File: src/rtl/pipe_pkg.sv
// Shared widths, bundle field offsets and occupancy encoding for the pipeline stage registers.
// Used by pipe_stage_skid; its statistics ports exist only when PIPE_STATS_EN is defined.
package pipe_pkg;

    // Per-boundary bundle widths
    localparam int ID_EX_CTRL_W  = 9;
    localparam int ID_EX_DATA_W  = 138;
    localparam int EX_MEM_CTRL_W = 6;
    localparam int EX_MEM_DATA_W = 101;
    localparam int MEM_WB_CTRL_W = 2;
    localparam int MEM_WB_DATA_W = 69;

    // EX/MEM control bit positions
    localparam int EXM_C_ZERO     = 0;
    localparam int EXM_C_REGWRITE = 1;
    localparam int EXM_C_BRANCH   = 2;
    localparam int EXM_C_MEMWRITE = 3;
    localparam int EXM_C_MEMREAD  = 4;
    localparam int EXM_C_MEMTOREG = 5;

    // EX/MEM data field LSB offsets (read_data2, alu_result_pc, alu_result are 32 bits, write_reg is 5)
    localparam int EXM_D_READ_DATA2    = 0;
    localparam int EXM_D_ALU_RESULT_PC = 32;
    localparam int EXM_D_ALU_RESULT    = 64;
    localparam int EXM_D_WRITE_REG     = 96;

    // MEM/WB data field LSB offsets
    localparam int MWB_D_WRITE_REG  = 0;
    localparam int MWB_D_ALU_RESULT = 5;
    localparam int MWB_D_READ_DATA  = 37;

    typedef enum logic [1:0] {
        OCC0 = 2'd0,
        OCC1 = 2'd1,
        OCC2 = 2'd2
    } occ_e;

    function automatic occ_e occ_of(input logic m_valid, input logic s_valid);
        if (s_valid)
            return OCC2;
        else if (m_valid)
            return OCC1;
        else
            return OCC0;
    endfunction

    function automatic logic [1:0] popcount2(input logic a, input logic b);
        return {1'b0, a} + {1'b0, b};
    endfunction

endpackage

File: src/rtl/pipe_sat_counter.sv
// Saturating event counter: adds inc_amt each cycle, sticks at all-ones, cleared by rst.
// Instantiated by pipe_stage_skid only when PIPE_STATS_EN is defined.
module pipe_sat_counter #(
    parameter int W = 16
) (
    input  logic         clk,
    input  logic         rst,
    input  logic [1:0]   inc_amt,
    output logic [W-1:0] count
);

    logic [W-1:0] count_q;
    logic [W-1:0] count_d;
    logic [W+1:0] sum;

    always_comb begin
        sum     = {2'b00, count_q} + {{W{1'b0}}, inc_amt};
        count_d = (sum > {2'b00, {W{1'b1}}}) ? {W{1'b1}} : sum[W-1:0];
    end

    always_ff @(posedge clk) begin
        if (rst)
            count_q <= '0;
        else
            count_q <= count_d;
    end

    assign count = count_q;

endmodule

File: src/rtl/pipe_stage_skid.sv
// Generic pipeline stage register with valid/ready handshake, 2-entry skid buffer and flush.
// Define PIPE_STATS_EN to add the saturating stat_stall / stat_flush counters.
module pipe_stage_skid
    import pipe_pkg::*;
#(
    parameter int CTRL_W = EX_MEM_CTRL_W,
    parameter int DATA_W = EX_MEM_DATA_W
`ifdef PIPE_STATS_EN
    ,
    parameter int STAT_W = 16
`endif
) (
    input  logic              clk,
    input  logic              rst,
    input  logic              in_valid,
    output logic              in_ready,
    input  logic [CTRL_W-1:0] in_ctrl,
    input  logic [DATA_W-1:0] in_data,
    input  logic              flush,
    output logic              out_valid,
    input  logic              out_ready,
    output logic [CTRL_W-1:0] out_ctrl,
    output logic [DATA_W-1:0] out_data
`ifdef PIPE_STATS_EN
    ,
    output logic [STAT_W-1:0] stat_stall,
    output logic [STAT_W-1:0] stat_flush
`endif
);

    logic              m_valid_q, m_valid_d;
    logic [CTRL_W-1:0] m_ctrl_q,  m_ctrl_d;
    logic [DATA_W-1:0] m_data_q,  m_data_d;
    logic              s_valid_q, s_valid_d;
    logic [CTRL_W-1:0] s_ctrl_q,  s_ctrl_d;
    logic [DATA_W-1:0] s_data_q,  s_data_d;

    occ_e occ;
    logic acc_in;
    logic acc_out;

    always_comb begin
        occ     = occ_of(m_valid_q, s_valid_q);
        // in_ready comes straight from the skid flop, so out_ready never reaches it combinationally
        acc_in  = in_valid && !s_valid_q;
        acc_out = m_valid_q && out_ready;

        m_valid_d = m_valid_q;
        m_ctrl_d  = m_ctrl_q;
        m_data_d  = m_data_q;
        s_valid_d = s_valid_q;
        s_ctrl_d  = s_ctrl_q;
        s_data_d  = s_data_q;

        if (flush) begin
            // Data registers keep their contents; only valids and control are squashed
            m_valid_d = 1'b0;
            m_ctrl_d  = '0;
            s_valid_d = 1'b0;
            s_ctrl_d  = '0;
        end else begin
            case (occ)
                OCC0: begin
                    if (acc_in) begin
                        m_valid_d = 1'b1;
                        m_ctrl_d  = in_ctrl;
                        m_data_d  = in_data;
                    end
                end
                OCC1: begin
                    if (acc_in && acc_out) begin
                        m_ctrl_d = in_ctrl;
                        m_data_d = in_data;
                    end else if (acc_in) begin
                        s_valid_d = 1'b1;
                        s_ctrl_d  = in_ctrl;
                        s_data_d  = in_data;
                    end else if (acc_out) begin
                        m_valid_d = 1'b0;
                        m_ctrl_d  = '0;
                    end
                end
                OCC2: begin
                    if (acc_out) begin
                        m_ctrl_d  = s_ctrl_q;
                        m_data_d  = s_data_q;
                        s_valid_d = 1'b0;
                        s_ctrl_d  = '0;
                    end
                end
                default: ;
            endcase
        end
    end

    always_ff @(posedge clk) begin
        if (rst) begin
            m_valid_q <= 1'b0;
            m_ctrl_q  <= '0;
            m_data_q  <= '0;
            s_valid_q <= 1'b0;
            s_ctrl_q  <= '0;
            s_data_q  <= '0;
        end else begin
            m_valid_q <= m_valid_d;
            m_ctrl_q  <= m_ctrl_d;
            m_data_q  <= m_data_d;
            s_valid_q <= s_valid_d;
            s_ctrl_q  <= s_ctrl_d;
            s_data_q  <= s_data_d;
        end
    end

    assign in_ready  = !s_valid_q;
    assign out_valid = m_valid_q;
    assign out_ctrl  = m_ctrl_q & {CTRL_W{m_valid_q}};
    assign out_data  = m_data_q;

`ifdef PIPE_STATS_EN
    pipe_sat_counter #(.W(STAT_W)) u_stat_stall (
        .clk     (clk),
        .rst     (rst),
        .inc_amt ({1'b0, m_valid_q && !out_ready}),
        .count   (stat_stall)
    );

    pipe_sat_counter #(.W(STAT_W)) u_stat_flush (
        .clk     (clk),
        .rst     (rst),
        .inc_amt (flush ? popcount2(m_valid_q, s_valid_q) : 2'b00),
        .count   (stat_flush)
    );
`endif

endmodule

File: config.mk
export PLATFORM = ihp-sg13g2
export DESIGN_NAME = pipe_stage_skid
export DESIGN_NICKNAME = d
export VERILOG_FILES = /design/src/rtl/pipe_pkg.sv /design/src/rtl/pipe_sat_counter.sv /design/src/rtl/pipe_stage_skid.sv
export SDC_FILE = /design/constraint.sdc
export NUM_CORES = 1
export LEC_CHECK = 0
export ABC_AREA = 0
export BUFFER_PORTS_ARGS = -buffer_cell sg13g2_buf_2
export CAP_MARGIN = 30
export CELL_PAD_IN_SITES_DETAIL_PLACEMENT = 2
export CELL_PAD_IN_SITES_GLOBAL_PLACEMENT = 2
export CORE_MARGIN = 22
export CORE_UTILIZATION = 37
export CTS_CLUSTER_SIZE = 7
export DETAILED_ROUTE_END_ITERATION = 16
export GPL_TIMING_DRIVEN = 0
export PLACE_DENSITY_LB_ADDON = 0.15
export REMOVE_ABC_BUFFERS = 1
export SYNTH_ARGS = -nofsm -noshare
export SYNTH_HDL_FRONTEND = slang
export SYNTH_SLANG_ARGS = --single-unit
File: constraint.sdc
create_clock -name clk -period 1.4 [get_ports clk]
set_clock_uncertainty 0.2 [all_clocks]
set_input_delay 0.28 -clock clk [delete_from_list [all_inputs] [get_ports clk]]
set_output_delay 0.28 -clock clk [all_outputs]
set_load 0.05 [all_outputs]
File: ihp-sg13g2_excerpts/config.mk
# From ihp-sg13g2/config.mk (excerpt)
# A value set with ?= is a default, which the design's own settings replace.
export DONT_USE_CELLS += \
sg13g2_lgcp_1 \
sg13g2_sighold \
sg13g2_slgcp_1 \
sg13g2_dfrbp_2
export IO_PLACER_V ?= Metal2
export IO_PLACER_H ?= Metal3
export CORE_MARGIN ?= 17.5
export PLACE_DENSITY ?= 0.65
export MIN_ROUTING_LAYER    ?= Metal2
export MAX_ROUTING_LAYER    ?= Metal5
File: ihp-sg13g2_excerpts/tech.lef
# From ihp-sg13g2/lef/sg13g2_tech.lef (excerpt)
LAYER Metal2
  TYPE ROUTING ;
  DIRECTION VERTICAL ;
  PITCH 0.48 ;
  WIDTH 0.20 ;
END Metal2
LAYER Metal3
  TYPE ROUTING ;
  DIRECTION HORIZONTAL ;
  PITCH 0.42 ;
  WIDTH 0.20 ;
END Metal3
LAYER Metal4
  TYPE ROUTING ;
  DIRECTION VERTICAL ;
  PITCH 0.48 ;
  WIDTH 0.20 ;
END Metal4
LAYER Metal5
  TYPE ROUTING ;
  DIRECTION HORIZONTAL ;
  PITCH 0.42 ;
  WIDTH 0.20 ;
END Metal5
# From ihp-sg13g2/lef/sg13g2_stdcell.lef (excerpt)
SITE CoreSite
  CLASS CORE ;
  SIZE 0.48 BY 3.78 ;
END CoreSite
File: ihp-sg13g2_excerpts/setRC.tcl
# From ihp-sg13g2/setRC.tcl (excerpt)
# Resistance in kohm and capacitance in pF, per um of wire. Final timing uses extracted values instead.
set_layer_rc -layer Metal2 -resistance 2.53519E-03 -capacitance 1.69121E-04
set_layer_rc -layer Metal3 -resistance 1.54329E-03 -capacitance 1.82832E-04
set_layer_rc -layer Metal4 -resistance 6.31424E-04 -capacitance 1.66454E-04
set_layer_rc -layer Metal5 -resistance 6.84051E-04 -capacitance 8.57431E-05
set_wire_rc -signal -resistance 2.07259E-03 -capacitance 1.73072E-04
set_wire_rc -clock -resistance 2.48603E-03 -capacitance 1.44812E-04
File: ihp-sg13g2_excerpts/cells.lib
/* Excerpt of the cell library that the flow read, with its values unchanged. It holds, for a
   selection of cell families, the type with the most total area after synthesis (run 1). Some cells
   of the worst setup path after synthesis (run 1) are included. Delay tables are given for some
   arcs of that path, cut to the rows and columns near its slews and loads. The other tables are
   samples, cut to their first index points. Everything else is left out. */
/* ihp-sg13g2/lib/sg13g2_stdcell_typ_1p20V_25C.lib */
library (sg13g2_stdcell_typ_1p20V_25C) {
  delay_model : table_lookup;
  capacitive_load_unit (1,pf);
  leakage_power_unit : "1pW";
  time_unit : "1ns";
  voltage_unit : "1V";
  nom_temperature : 25;
  nom_voltage : 1.2;
  operating_conditions (sg13g2_stdcell_typ_1p20V_25C) {
    process : 1;
    temperature : 25;
    voltage : 1.2;
  }
  power_lut_template (POWER_7x7ds1) {
    variable_1 : input_transition_time;
    variable_2 : total_output_net_capacitance;
  }
  lu_table_template (TIMING_DELAY_7x7ds1) {
    variable_1 : input_net_transition;
    variable_2 : total_output_net_capacitance;
  }
  power_lut_template (passive_POWER_7x1ds1) {
    variable_1 : input_transition_time;
  }
  cell (sg13g2_a21oi_1) {
    area : 9.072;
    cell_leakage_power : 114.477;
    pin (Y) {
      direction : "output";
      function : "!((A1*A2)+B1)";
    }
    pin (A1) {
      direction : "input";
      capacitance : 0.00301392;
    }
    pin (A2) {
      direction : "input";
      capacitance : 0.00304949;
    }
    pin (B1) {
      direction : "input";
      capacitance : 0.00287829;
    }
  }
  cell (sg13g2_and3_1) {
    area : 12.7008;
    pin (X) {
      direction : "output";
      function : "(A*B*C)";
      timing () {
        related_pin : "C";
        timing_sense : positive_unate;
        timing_type : combinational;
        cell_rise (TIMING_DELAY_7x7ds1) {
          index_1 ("0.0186, 0.0966");
          index_2 ("0.001, 0.0234");
          values ( \
            "0.102966, 0.178324", \
            "0.132, 0.208011" \
          );
        }
      }
    }
    pin (A) {
      direction : "input";
      capacitance : 0.00253572;
    }
    pin (B) {
      direction : "input";
      capacitance : 0.00251441;
    }
    pin (C) {
      direction : "input";
      capacitance : 0.00252248;
    }
  }
  cell (sg13g2_buf_2) {
    area : 9.072;
    pin (X) {
      direction : "output";
      function : "A";
      timing () {
        related_pin : "A";
        timing_sense : positive_unate;
        timing_type : combinational;
        cell_rise (TIMING_DELAY_7x7ds1) {
          index_1 ("0.0186, 0.0966");
          index_2 ("0.001, 0.0468");
          values ( \
            "0.0560683, 0.126202", \
            "0.0935084, 0.164723" \
          );
        }
      }
    }
    pin (A) {
      direction : "input";
      capacitance : 0.00261926;
    }
  }
  cell (sg13g2_buf_4) {
    area : 14.5152;
    pin (X) {
      direction : "output";
      function : "A";
      timing () {
        related_pin : "A";
        timing_sense : positive_unate;
        timing_type : combinational;
        cell_rise (TIMING_DELAY_7x7ds1) {
          index_1 ("0.174, 0.3294, 0.6408");
          index_2 ("0.001, 0.0936, 0.156");
          values ( \
            "0.142069, 0.221334, 0.264958", \
            "0.186016, 0.270647, 0.313167", \
            "0.250398, 0.343617, 0.387176" \
          );
        }
      }
    }
    pin (A) {
      direction : "input";
      capacitance : 0.00370215;
    }
  }
  cell (sg13g2_buf_8) {
    area : 23.5872;
    pin (X) {
      direction : "output";
      function : "A";
      timing () {
        related_pin : "A";
        timing_sense : positive_unate;
        timing_type : combinational;
        cell_rise (TIMING_DELAY_7x7ds1) {
          index_1 ("0.0186, 0.0966");
          index_2 ("0.001, 0.1872");
          values ( \
            "0.0558704, 0.128711", \
            "0.0936785, 0.167695" \
          );
        }
      }
    }
    pin (A) {
      direction : "input";
      capacitance : 0.00856578;
    }
  }
  cell (sg13g2_dfrbpq_1) {
    area : 48.9888;
    cell_leakage_power : 510.516;
    pin (Q) {
      direction : "output";
      function : "IQ";
      timing () {
        related_pin : "CLK";
        timing_sense : non_unate;
        timing_type : rising_edge;
        cell_rise (TIMING_DELAY_7x7ds1) {
          index_1 ("0.0186, 0.0966");
          index_2 ("0.0234, 0.039, 0.0648");
          values ( \
            "0.221556, 0.264872, 0.336742", \
            "0.259702, 0.303134, 0.374646" \
          );
        }
      }
    }
    pin (CLK) {
      direction : "input";
      capacitance : 0.00276968;
      internal_power () {
        rise_power (passive_POWER_7x1ds1) {
          index_1 ("0.0186, 0.0966, 0.174");
          values ( \
            "0.0110468, 0.0106605, 0.0106869" \
          );
        }
      }
    }
    pin (D) {
      direction : "input";
      capacitance : 0.00141962;
    }
    pin (RESET_B) {
      direction : "input";
      capacitance : 0.00508666;
    }
    ff (IQ,IQN) {
      clear : "RESET_B'";
      clocked_on : "CLK";
      next_state : "D";
    }
  }
  cell (sg13g2_mux2_1) {
    area : 18.144;
    cell_leakage_power : 246.339;
    pin (X) {
      direction : "output";
      function : "(!S*A0)+(S*A1)";
      timing () {
        related_pin : "A1";
        timing_sense : positive_unate;
        timing_type : combinational;
        cell_rise (TIMING_DELAY_7x7ds1) {
          index_1 ("0.0186, 0.0966, 0.174");
          index_2 ("0.001, 0.0234, 0.039");
          values ( \
            "0.0739772, 0.147182, 0.190821", \
            "0.10688, 0.181721, 0.225516", \
            "0.128941, 0.206308, 0.25024" \
          );
        }
      }
      internal_power () {
        related_pin : "S";
        rise_power (POWER_7x7ds1) {
          index_1 ("0.0186, 0.0966, 0.174");
          index_2 ("0.001, 0.0234, 0.039");
          values ( \
            "0.00907677, 0.00945737, 0.00948487", \
            "0.00898543, 0.00934673, 0.00940513", \
            "0.00895423, 0.00924473, 0.00930633" \
          );
        }
      }
    }
    pin (A0) {
      direction : "input";
      capacitance : 0.00278055;
    }
    pin (A1) {
      direction : "input";
      capacitance : 0.00288461;
    }
    pin (S) {
      direction : "input";
      capacitance : 0.00505031;
    }
  }
  cell (sg13g2_nand2_1) {
    area : 7.2576;
    cell_leakage_power : 81.2456;
    pin (Y) {
      direction : "output";
      function : "!(A*B)";
    }
    pin (A) {
      direction : "input";
      capacitance : 0.00288593;
    }
    pin (B) {
      direction : "input";
      capacitance : 0.00297812;
    }
  }
  cell (sg13g2_nor2_1) {
    area : 7.2576;
    cell_leakage_power : 82.9235;
    pin (Y) {
      direction : "output";
      function : "!(A+B)";
      timing () {
        related_pin : "B";
        timing_sense : negative_unate;
        timing_type : combinational;
        cell_fall (TIMING_DELAY_7x7ds1) {
          index_1 ("0.0186, 0.0966");
          index_2 ("0.001, 0.0234, 0.039");
          values ( \
            "0.0219387, 0.0737406, 0.108211", \
            "0.0431965, 0.119781, 0.157191" \
          );
        }
      }
    }
    pin (A) {
      direction : "input";
      capacitance : 0.00304068;
    }
    pin (B) {
      direction : "input";
      capacitance : 0.00291906;
    }
  }
}
== Use of the excerpt's cells after synthesis (run 1) ==
Cells by type
  dfrbpq_1: number 216, area 10581.6 um^2
  mux2_1: number 108, area 1959.6 um^2
  nor2_1: number 202, area 1466.0 um^2
  nand2_1: number 191, area 1386.2 um^2
  a21oi_1: number 88, area 798.3 um^2
  buf_8: number 32, area 754.8 um^2
  buf_4: number 13, area 188.7 um^2
  buf_2: number 10, area 90.7 um^2
  and3_1: number 1, area 12.7 um^2
  types not in the excerpt (17): number 231, area 2200.9 um^2
  total: number 1092, area 19439.5 um^2

== Cell delays on the worst setup path before layout (run 1) ==
Ideal clock, no wire load.
Launch
  path type: register -> register
  launch clock arrival: 0.0000 ns
Arcs
  dfrbpq_1: arc CLK to Q, edges rise to rise, input transition 0.0000 ns, output load 0.0539 pF, cell delay 0.2972 ns
  buf_4: arc A to X, edges rise to rise, input transition 0.2252 ns, output load 0.0205 pF, cell delay 0.1736 ns
  mux2_1: arc A1 to X, edges rise to rise, input transition 0.0467 ns, output load 0.0057 pF, cell delay 0.1012 ns
  and3_1: arc C to X, edges rise to rise, input transition 0.0427 ns, output load 0.0027 pF, cell delay 0.1176 ns
  buf_2: arc A to X, edges rise to rise, input transition 0.0311 ns, output load 0.0212 pF, cell delay 0.0931 ns
  buf_16: arc A to X, edges rise to rise, input transition 0.0546 ns, output load 0.0814 pF, cell delay 0.0894 ns
  buf_8: arc A to X, edges rise to rise, input transition 0.0354 ns, output load 0.0299 pF, cell delay 0.0754 ns
  nor2_1: arc B to Y, edges rise to fall, input transition 0.0291 ns, output load 0.0030 pF, cell delay 0.0298 ns
  nor3_1: arc B to Y, edges fall to rise, input transition 0.0554 ns, output load 0.0014 pF, cell delay 0.0869 ns
At the end point
  arrival time: 1.0640 ns
  data required time: 1.0704 ns
  setup slack: 0.0064 ns

==> results of run 1 <==
[cells in the final DEF (no fill, tap or decap), types with 2 or more instances in the layout]
cell type	instances
sg13g2_a21oi_1	19
sg13g2_a21oi_2	89
sg13g2_and2_1	5
sg13g2_buf_1	57
sg13g2_buf_16	99
sg13g2_buf_2	239
sg13g2_buf_4	11
sg13g2_buf_8	62
sg13g2_dfrbpq_1	214
sg13g2_dfrbpq_2	2
sg13g2_dlygate4sd3_1	109
sg13g2_inv_1	15
sg13g2_mux2_1	108
sg13g2_nand2_1	71
sg13g2_nand2_2	140
sg13g2_nand2b_2	3
sg13g2_nand3_1	7
sg13g2_nor2_1	34
sg13g2_nor2_2	168
sg13g2_nor3_1	20
sg13g2_nor3_2	83
sg13g2_o21ai_1	9
sg13g2_or2_1	6
sg13g2_tiehi	216
[worst min-delay path: cells and delay by family]
family	cells	cell delay, ns
buffers and inverters	2	0.19
AOI/OAI and AO/OA	1	0.03
[layout make-up]
class | count | area (sq um) | share of cell area, %
Sequential cell | 216 | 10590 | 32.89
Multi-Input combinational cell | 770 | 9464 | 29.41
Timing Repair Buffer | 536 | 8811 | 27.38
Clock buffer | 41 | 1664 | 5.170
Tie cell | 216 | 1568 | 4.871
Inverter | 15 | 83.46 | 0.2594
Clock inverter | 1 | 5.443 | 0.01691
[power by group through the flow]
stage | clock (mW) | combinational [mW] | sequential, mW
final | 5.88 | 2.17 | 8.74
after global routing | 6.12 | 2.29 | 8.75
after CTS | 5.86 | 1.84 | 8.73
after detailed placement | 0 | 1.29 | 8.78
after global placement | 0 | 1.33 | 8.78
after floorplan | 0 | 0.456 | 9.09
[cells in the mapped netlist (7+ instances only)]
master / number / area (sq um)
sg13g2_dfrbpq_1: 216 / 10580
sg13g2_nor2_1: 202 / 1466
sg13g2_nand2_1: 191 / 1386
sg13g2_mux2_1: 108 / 1960
sg13g2_nor3_1: 101 / 916.3
sg13g2_a21oi_1: 88 / 798.3
sg13g2_buf_1: 34 / 246.8
sg13g2_buf_8: 32 / 754.8
sg13g2_a21oi_2: 20 / 290.3
sg13g2_nand2_2: 20 / 217.7
sg13g2_inv_1: 15 / 81.65
sg13g2_buf_4: 13 / 188.7
sg13g2_buf_2: 10 / 90.72
sg13g2_o21ai_1: 9 / 81.65
sg13g2_nand3_1: 7 / 63.50
sg13g2_or2_1: 7 / 63.50
[routing by layer]
layer   track usage, %  vias up
Metal1               -     4972
Metal2           27.75     5111
Metal3           15.46      129
Metal4         0.09377        2
Metal5               0        -
[cells by family after synthesis]
family,synth area share [%]
and+or+nand+nor,21.98
DFF,54.43
AOI/OAI and AO/OA,6.225
muxes,10.08
buffers and inverters,7.243
other,0.03733
[stage by stage]
| step | hold WS, ns | area (sq um) |
|---|---|---|
| 6_report | 0.04516 | 32180 |
| 5_1_grt | 0.02886 | 32180 |
| 4_1_cts | 0.004186 | 30100 |
| 3_5_place_dp | 0.09131 | 22590 |
| 3_3_place_gp | 0.08610 | 21670 |
| 2_1_floorplan | 0.07118 | 19670 |
[sequential cells by signal (all words and copies together) (netlist names)]
signal	cells
out_valid	1
s_valid_q	1
m_ctrl_q	6
s_data_q	101
s_ctrl_q	6
out_data	101
[repair_timing]
| item | 4_1_cts | 5_1_grt |
|---|---|---|
| hold buffers | 109 | 0 |
| resized for setup | 584 | 268 |
| setup buffers | 48 | 41 |
| pin swaps | 145 | 165 |
| gates cloned | 0 | 0 |
| endpoints found under the hold margin | 108 | 0 |
| setup endpoints to repair | 219 | 217 |
[path summary, 6_finish.rpt]
path / start / endpoint / slack (ns) / cells after the start
hold / removal: rst / s_data_q[16] / 0.05 / 3
hold reg to reg: s_data_q[2] / s_data_q[2] / 0.09 / 2
setup reg to reg: s_valid_q / out_data[90] / -0.14 / 11
setup / recovery: s_valid_q / out_data[90] / -0.14 / 11
==> Implementation_results.wiki, run 1 <==
{| class="wikitable"
! Metric !! Value
|-
| Outcome || complete, but fails checks
|-
| Failing checks || setup timing
|-
| Most used DFF post-synth || sg13g2_dfrbpq_1
|-
| CP Data Required Time || approximately 1.3 ns
|-
| Post-synthesis sequential element count || approximately 220
|-
| I/O pin count || around 220
|-
| Number of cells in the finished layout apart from fillers || 1795
|-
| Net count, final || between 1500 and 2000
|-
| Post-Synthesis Mean Instance Area || 17.80 sq um
|-
| DIE HEIGHT || around 270 um
|-
| Number of diodes added for antenna fixing || 0
|-
| Antenna viol nets, final || 0
|-
| Metal3 Wirelength || about 27 mm
|-
| Critical path start-end classification || flop to flop
|-
| Clk Latency, worst-skew pair || approximately 0.30 ns
|-
| Routed wire length on Metal4 || about 1.1 mm
|-
| Total internal power || 13.40 mW
|-
| Clock network fraction of total power || a little over a third
|-
| Count of mapped cells out of synthesis || ~1100
|-
| Number of library cell types mapped by synthesis || 26
|-
| Initial drt markers || approximately 450
|-
| Largest incremental delay on the critical path || approximately 0.20 ns
|-
| Post-Place Setup Slack || -1.489 ns
|-
| Number of warnings reported in the yosys synthesis log || 1
|-
| Initial antenna violation count || 0
|-
| Remaining global-route overflow || 0
|-
| DR top layer || Metal5
|-
| Number of filler instances in the final layout || about 2800
|-
| Bufs and invs on worst path || 7
|-
| Drt total wl || slightly below 70 mm
|-
| Maximum level of the CTS H-tree || 3
|-
| Fraction of the cycle the final worst path needs || 109.9%
|-
| Library cell used as clock root buffer || sg13g2_buf_8
|-
| Path category of the worst min-delay check || input pin to flop
|-
| Remaining max-slew budget at the tightest pin || 87.43%
|-
| Slew of the pin with the lowest slew margin || 0.3152 ns
|-
| Die ar. || ~75000 sq um
|-
| Most frequent CP cell || sg13g2_buf_16
|-
| Number of endpoints with negative hold slack in the final report || 0
|-
| Setup repair after global routing missed its margin || yes
|-
| Metal2 Routed Length || between 40 and 50 mm
|-
| Floorplan die width || 273.2 um
|-
| Power per Cell Area || 521.8 nW/um^2
|-
| Vias per Instance || about 5.7
|-
| Initial Util || between 30% and 40%
|-
| Series of cell instances along the critical path || buf_8 > buf_16 > mux2_1 > nand3_1 > buf_2 > buf_8 > buf_16 > buf_16 > buf_16 > nor2_2 > nor3_2
|-
| Number of buffer cells added on primary ports || 220
|-
| Netlist area before placement || between 15000 and 20000 sq um
|-
| Share of final-layout standard cells stronger than drive strength 1 || 50.25%
|-
| Number of sinks handled by clock tree synthesis || between 200 and 250
|-
| Combinational group share of total power || 12.9%
|-
| Switching share of total power || between 20% and 30%
|-
| Post-route DRC || 0
|-
| Final HPWL from detailed placement || 39.05 mm
|-
| Count of pins over their slew limit || 0
|-
| Sequential element share of the synthesized area || 54.43%
|-
| Final GP Congestion || roughly 0.5
|-
| Count of vias placed by the detailed router || between 10000 and 15000
|-
| Tap Cells || 0
|-
| Maximum clock frequency || between 600 and 700 MHz
|-
| Pin count of the biggest net entering global routing || 9
|-
| Number of buffers created by CTS || 40
|-
| Maximum clock insertion buffer count || 3
|-
| Max-cap violations || 0
|-
| Number of rows in the core area || 60
|-
| Total instance count after detailed placement || roughly 1600
|-
| Endpoints failing setup || 170
|-
| Setup TNS || -12.14 ns
|-
| Leakage || 1543 nW
|-
| Startpoint type of the worst setup path || flop
|-
| Cell type group with the largest total delay on the critical path || buffers and inverters
|-
| Min Clock Period, post-route || approximately 1.5 ns
|-
| TritonCTS clock tree || built
|-
| Clock transition time at the flip-flop clock pins of the worst setup and hold paths || approximately 0.03 ns
|-
| Highest net fanout along the worst path || 8
|-
| Total global routing track utilization || around a tenth
|-
| Worst supply voltage drop on vdd || roughly 13000 uV
|-
| Critical Path End Type || flop
|-
| Standard cell core area || 51930 sq um
|-
| Max-fanout violation count || 0
|-
| Arrival time at the worst endpoint || 1.48 ns
|-
| Post-Route Utilization || 61.97%
|-
| Final Total Pwr || ~17 mW
|-
| Min setup slack post-route || -0.1391 ns
|-
| Global-route wire length before repair || just under 90 mm
|-
| P&R area growth vs syn || 65.54%
|-
| Slowest library cell on the worst path || sg13g2_dfrbpq_2
|-
| DRT Pass-1 Iters || 4
|-
| Vias in the first global route || between 10000 and 15000
|-
| DR WL/cell || 38.32 um
|-
| Share of total power in sequential cells || a little over half
|-
| Power spent charging and discharging nets || about 3.4 mW
|}
No activity file was read; power rests on OpenSTA's default activity.
==> run 2, diff against run 1 <==
--- a/config.mk
+++ b/config.mk
@@ -7,16 +7,17 @@
 export LEC_CHECK = 0
 export ABC_AREA = 0
 export BUFFER_PORTS_ARGS = -buffer_cell sg13g2_buf_2
-export CAP_MARGIN = 30
+export CAP_MARGIN = 20
 export CELL_PAD_IN_SITES_DETAIL_PLACEMENT = 2
 export CELL_PAD_IN_SITES_GLOBAL_PLACEMENT = 2
-export CORE_MARGIN = 22
+export CORE_MARGIN = 18
 export CORE_UTILIZATION = 37
 export CTS_CLUSTER_SIZE = 7
 export DETAILED_ROUTE_END_ITERATION = 16
 export GPL_TIMING_DRIVEN = 0
 export PLACE_DENSITY_LB_ADDON = 0.15
 export REMOVE_ABC_BUFFERS = 1
+export SETUP_SLACK_MARGIN = 0.5
 export SYNTH_ARGS = -nofsm -noshare
 export SYNTH_HDL_FRONTEND = slang
 export SYNTH_SLANG_ARGS = --single-unit
==> Implementation_results.wiki, run 2 (synthesized netlist as in run 1, its figures left out) <==
{| class="wikitable"
! Metric !! Value
|-
| Initial Util || a little under two fifths
|-
| Outcome || complete, but fails checks
|-
| Largest incremental delay on the critical path || between 0.2 and 0.3 ns
|-
| Fraction of the cycle the final worst path needs || 124.6%
|-
| Critical path start-end classification || flop to flop
|-
| Share of final-layout standard cells stronger than drive strength 1 || 56.01%
|-
| Metal2 Routed Length || 48.50 mm
|-
| DIE HEIGHT || 265.2 um
|-
| Slack of the worst reg-to-reg path || -0.34 ns
|-
| Die ar. || ~70000 sq um
|-
| Most frequent standard cell in the layout excluding fill and tap cells || sg13g2_tiehi
|-
| Most frequent CP cell || sg13g2_buf_16
|-
| Count of vias placed by the detailed router || 11245
|-
| Antenna viol nets, final || 0
|-
| Final non-filler cell area || around 35000 sq um
|-
| Remaining max-slew budget at the tightest pin || 85.74%
|-
| Highest net fanout along the worst path || 8
|-
| TritonCTS clock tree || built
|-
| End of the worst register-to-register path || out_data[7]
|-
| Remaining global-route overflow || 0
|-
| Final Total Pwr || ~17 mW
|-
| Vias per Instance || 5.981
|-
| I/O pin count || roughly 220
|-
| Total internal power || ~14 mW
|-
| DRT Pass-1 Iters || 6
|-
| Arrival time at the worst endpoint || around 1.7 ns
|-
| Maximum clock insertion buffer count || 3
|-
| Routed wire length on Metal4 || 2.562 mm
|-
| Clock transition time at the flip-flop clock pins of the worst setup and hold paths || ~0.030 ns
|-
| Count of pins over their slew limit || 0
|-
| Number of buffers created by CTS || 40
|-
| CP Data Required Time || 1.34 ns
|-
| Source of the worst hold timing path || out_ready
|-
| Standard cell core area || between 50000 and 60000 sq um
|-
| Switching share of total power || a little over a fifth
|-
| Post-Place Cell Area || between 20000 and 25000 sq um
|-
| Total global routing track utilization || between 10 and 15%
|-
| Slowest library cell on the worst path || sg13g2_and3_2
|-
| WHS Endpoint || s_valid_q
|-
| Number of diodes added for antenna fixing || 0
|-
| Final HPWL from detailed placement || 38.12 mm
|-
| Initial antenna violation count || 0
|-
| Max-cap violations || 0
|-
| Final GP Congestion || 0.5086
|-
| Slew of the pin with the lowest slew margin || 0.3577 ns
|-
| DR WL/cell || approximately 43 um
|-
| Share of total power in sequential cells || 50.8%
|-
| Drt total wl || around 81 mm
|-
| Global-route wire length before repair || 88.94 mm
|-
| Combinational group share of total power || 14.8%
|-
| Power spent charging and discharging nets || roughly 3.6 mW
|-
| Tap Cells || 0
|-
| Post-route DRC || 0
|-
| Min setup slack post-route || -0.3449 ns
|-
| Failing checks || setup timing
|-
| Endpoints failing setup || 212
|-
| Min Clock Period, post-route || ~1.7 ns
|-
| Pin count of the biggest net entering global routing || 9
|-
| Clk Latency, worst-skew pair || about 0.3 ns
|-
| Number of sinks handled by clock tree synthesis || between 200 and 250
|-
| Worst supply voltage drop on vdd || approximately 20000 uV
|-
| Number of endpoints with negative hold slack in the final report || 0
|-
| Number of cells on the worst reg-to-reg path || 11
|-
| Max-fanout violation count || 0
|-
| P&R area growth vs syn || 78.78%
|-
| Maximum clock frequency || approximately 570 MHz
|-
| Worst hold path cell count || 2
|-
| Metal3 Wirelength || about 30 mm
|-
| Clock network fraction of total power || 34.4%
|-
| Net count, final || between 1500 and 2000
|-
| Vias in the first global route || 10886
|-
| Leakage || approximately 1500 nW
|-
| Initial drt markers || 746
|-
| Number of rows in the core area || 60
|-
| Setup repair after global routing missed its margin || yes
|-
| Startpoint type of the worst setup path || flop
|-
| Path category of the worst min-delay check || input pin to flop
|-
| Floorplan die width || roughly 270 um
|-
| Leading cell types in the layout, fill and taps excluded || 216 x sg13g2_tiehi, 174 x sg13g2_buf_8, 169 x sg13g2_nand2_2, 161 x sg13g2_nor2_2
|-
| Series of cell instances along the critical path || buf_8 > buf_16 > buf_16 > buf_16 > mux2_1 > and3_2 > buf_8 > buf_8 > buf_16 > nor2_2 > nor3_2
|-
| Critical Path End Type || flop
|-
| Library cell used as clock root buffer || sg13g2_buf_8
|-
| Number of buffer cells added on primary ports || 220
|-
| Maximum level of the CTS H-tree || 3
|-
| Power per Cell Area || approximately 500 nW/um^2
|-
| Hold-fix buffers at CTS || 107
|-
| Startpoint of the lowest-slack register-to-register path || s_valid_q
|}
==> run 2: cell types whose count changed in the layout (fill, tap and decap cells not counted), sizes merged <==
cell | before | now
dlygate4sd3 | 109 | 107
buf | 468 | 555
==> run 2: per-layer routing <==
layer,vias to the layer above,share of wire (%),global-route usage (%)
Metal3,241,37,16.21
Metal2,5871,60,29.82
Metal1,5133,-,-
Metal4,0,3.2,0.1042
Metal5,-,0,0
==> run 2: power by group through the flow <==
stage,logic [mW],clock network [mW],registers (mW)
finish,2.58,5.99,8.84
global route,2.70,6.22,8.85
CTS,1.80,5.87,8.73
detailed placement,1.28,0,8.78
global placement,1.33,0,8.79
floorplan,0.456,0,9.09
==> run 2: metrics by stage <==
| step | setup TNS (ns) | setup slack [ns] | cells | utilization (%) | hold WS, ns |
|---|---|---|---|---|---|
| after floorplan | -621.06 | -3.222 | 1217 | - | 0.07118 |
| after global placement | -1270.83 | -6.869 | 1437 | 41.73 | 0.08579 |
| after detailed placement | -259.77 | -1.663 | 1561 | 43.46 | 0.09085 |
| after CTS | -31.25 | -0.2005 | 1751 | 57.10 | -0.02658 |
| after global routing | -59.58 | -0.3821 | 1880 | 66.93 | 0.01545 |
| final | -47.46 | -0.3449 | 1880 | 66.93 | 0.05356 |
==> run 2: cell type report <==
cell class                 instances  area, sq um
multi-input combinational        770         9705
clock buffer                      41         1664
inverter                          15        94.35
timing repair buffer             621        10960
fill                            2604        17170
clock inverter                     1        5.443
tie                              216         1568
sequential                       216        10760
==> run 2: timing repair <==
action	4_1_cts	5_1_grt
pin swaps	138	133
endpoints found under the setup margin	325	325
gates resized for setup	527	674
setup buffers	41	129
endpoints found under the hold margin	109	1
==> run 2: worst max-delay path by stage <==
stage / from / end / slack (ns) / depth (start not counted)
floorplan: s_valid_q / out_data[0] / -3.22 / 4
global placement: s_valid_q / out_data[39] / -6.87 / 4
detailed placement: s_valid_q / out_data[8] / -1.66 / 12
CTS: s_valid_q / out_data[57] / -0.20 / 11
global route: s_valid_q / out_data[0] / -0.38 / 13
finish: s_valid_q / out_data[7] / -0.34 / 11
==> run 2: worst max-delay path: cells and delay by family, from the launching register on <==
family | cells | cell delay, ns
buf+inv | 7 | 0.59
simple gates | 3 | 0.45
flops | 1 | 0.20
mux | 1 | 0.14
==> run 3, diff against run 2 <==
==> constraint.sdc (replaced) <==
create_clock -name clk -period 1.8 [get_ports clk]
set_clock_uncertainty 0.2 [all_clocks]
set_input_delay 0.36 -clock clk [delete_from_list [all_inputs] [get_ports clk]]
set_output_delay 0.36 -clock clk [all_outputs]
set_load 0.05 [all_outputs]
==> Implementation_results.wiki, run 3 (synthesized netlist as in run 1, its figures left out) <==
{| class="wikitable"
! Metric !! Value
|-
| Fraction of the cycle the final worst path needs || between 90% and 100%
|-
| Vias in the first global route || a little over 10000
|-
| Leakage || ~1600 nW
|-
| P&R area growth vs syn || 56.86%
|-
| Series of cell instances along the critical path || buf_8 > buf_16 > buf_16 > buf_16 > nand2b_2 > nor3_2 > buf_2 > buf_8 > buf_1 > buf_8 > nand2_1 > a21oi_2
|-
| Floorplan die width || between 200 and 300 um
|-
| Total global routing track utilization || between 10% and 20%
|-
| Min Clock Period, post-route || ~1.7 ns
|-
| Timing startpoint of the critical path || s_valid_q
|-
| Remaining global-route overflow || 0
|-
| Number of endpoints with negative hold slack in the final report || 0
|-
| Maximum clock frequency || a little under 600 MHz
|-
| Number of filler instances in the final layout || slightly below 3000
|-
| Hold slack final || between 0.03 and 0.04 ns
|-
| Net count, final || between 1500 and 2000
|-
| Initial drt markers || approximately 460
|-
| Slowest library cell on the worst path || sg13g2_dfrbpq_2
|-
| Most frequent standard cell in the layout excluding fill and tap cells || sg13g2_buf_2
|-
| Drt total wl || 61.62 mm
|-
| Critical path start-end classification || flop to flop
|-
| Post-route DRC || 0
|-
| CP Data Required Time || 1.76 ns
|-
| Max-cap violations || 0
|-
| Share of final-layout standard cells stronger than drive strength 1 || approximately half
|-
| Endpoints failing setup || 0
|-
| Metal2 Routed Length || 36.18 mm
|-
| Number of diodes added for antenna fixing || 0
|-
| I/O pin count || between 200 and 250
|-
| Clk Latency, worst-skew pair || approximately 0.30 ns
|-
| Critical path depth in cells || 12
|-
| Critical Path End Type || flop
|-
| Max-fanout violation count || 0
|-
| Number of rows in the core area || 60
|-
| Initial antenna violation count || 0
|-
| Slew of the pin with the lowest slew margin || around 0.32 ns
|-
| Global-route wire length before repair || roughly 81 mm
|-
| Vias per Instance || ~5.6
|-
| Standard cell core area || 51930 sq um
|-
| Initial Util || 37.44%
|-
| Worst supply voltage drop on vdd || 15140 uV
|-
| Worst hold path cell count || 3
|-
| Number of cells in the finished layout apart from fillers || 1693
|-
| Total instance count after detailed placement || 1561
|-
| Highest net fanout along the worst path || 8
|-
| Remaining max-slew budget at the tightest pin || 87.14%
|-
| Startpoint type of the worst setup path || flop
|-
| Leading cell types in the layout, fill and taps excluded || 229 x sg13g2_buf_2, 216 x sg13g2_tiehi, 214 x sg13g2_dfrbpq_1, 149 x sg13g2_nor2_2, 143 x sg13g2_nand2_2
|-
| Maximum clock insertion buffer count || 3
|-
| Clock transition time at the flip-flop clock pins of the worst setup and hold paths || roughly 0.030 ns
|-
| Library cell used as clock root buffer || sg13g2_buf_8
|-
| TritonCTS clock tree || built
|-
| Final GP Congestion || roughly 0.5
|-
| Startpoint of the lowest-slack register-to-register path || s_valid_q
|-
| Final non-filler cell area || 30490 sq um
|-
| Setup repair after global routing missed its margin || yes
|-
| Metal3 Wirelength || around 24 mm
|-
| Post-Place Cell Area || between 20000 and 25000 sq um
|-
| DIE HEIGHT || between 200 and 300 um
|-
| Pin count of the biggest net entering global routing || 9
|-
| Path category of the worst min-delay check || input pin to flop
|-
| Cell type group with the largest total delay on the critical path || buffers and inverters
|-
| Number of buffer cells added on primary ports || 220
|-
| Count of vias placed by the detailed router || 9421
|-
| Antenna viol nets, final || 0
|-
| Number of cells on the worst reg-to-reg path || 12
|-
| Tap Cells || 0
|-
| DRT Pass-1 Iters || 4
|-
| Routed wire length on Metal4 || ~1.0 mm
|-
| Final HPWL from detailed placement || ~38 mm
|-
| Number of sinks handled by clock tree synthesis || roughly 220
|-
| Number of buffers created by CTS || 40
|-
| Power per Cell Area || 420.3 nW/um^2
|-
| Bufs and invs on worst path || 8
|-
| Source of the worst hold timing path || in_data[90]
|-
| Die ar. || 70340 sq um
|-
| Maximum level of the CTS H-tree || 3
|-
| Arrival time at the worst endpoint || approximately 1.7 ns
|-
| DR WL/cell || about 36 um
|-
| Count of pins over their slew limit || 0
|-
| Largest incremental delay on the critical path || 0.20 ns
|-
| Outcome || finished clean
|}
==> run 3: worst paths after layout <==
kind | endpoint | slack (ns)
min reg2reg | s_data_q[5] | 0.09
min | s_data_q[90] | 0.04
max reg2reg | s_data_q[78] | 0.07
max | s_data_q[78] | 0.07
==> run 3: timing repair <==
action                                  4_1_cts  5_1_grt
endpoints found under the hold margin         0        1
endpoints found under the setup margin      223      229
hold buffers                                  0        1
setup buffers                                46       43
resized for setup                           565      260
pin swaps                                   169      107
gates cloned                                  0        0
==> run 3: per-layer routing <==
| layer | GRT usage, % | vias up | part of all wire (%) |
|---|---|---|---|
| Metal2 | 26.47 | 4540 | 59 |
| Metal3 | 15.25 | 112 | 40 |
| Metal5 | 0 | - | 0 |
| Metal1 | - | 4769 | - |
| Metal4 | 0.03678 | 0 | 1.6 |
==> run 3: final cells by class <==
type | instances | area (sq um) | share of cell area [%]
Clock buffer | 41 | 1664 | 5.456
Clock inverter | 1 | 5.443 | 0.01785
Sequential cell | 216 | 10590 | 34.71
Inverter | 15 | 94.35 | 0.3094
Timing Repair Buffer | 434 | 7151 | 23.45
Tie cell | 216 | 1568 | 5.141
Multi-Input combinational cell | 770 | 9426 | 30.91
==> run 3: worst min-delay path, stage by stage <==
cell and delay (ns):
sg13g2_buf_2 0.06, sg13g2_nand2_2 0.03, sg13g2_a21oi_2 0.04
==> run 3: per-stage QoR <==
| stage | total power, mW | setup TNS (ns) | utilization (%) | worst slack, ns |
|---|---|---|---|---|
| 2_1_floorplan | 7.423 | -534.34 | - | -2.822 |
| 3_3_place_gp | 7.868 | -1184.11 | 41.73 | -6.469 |
| 3_5_place_dp | 7.827 | -173.43 | 43.46 | -1.263 |
| 4_1_cts | 12.66 | 0 | 54.64 | 0.1849 |
| 5_1_grt | 13.14 | 0 | 58.72 | 0.02249 |
| 6_report | 12.82 | 0 | 58.72 | 0.06889 |
==> run 3: power breakdown <==
group          total [mW]  internal, mW  switching [mW]
registers            6.80          6.72          0.0790
clock network        4.56          2.95            1.61
logic                1.46         0.612           0.845
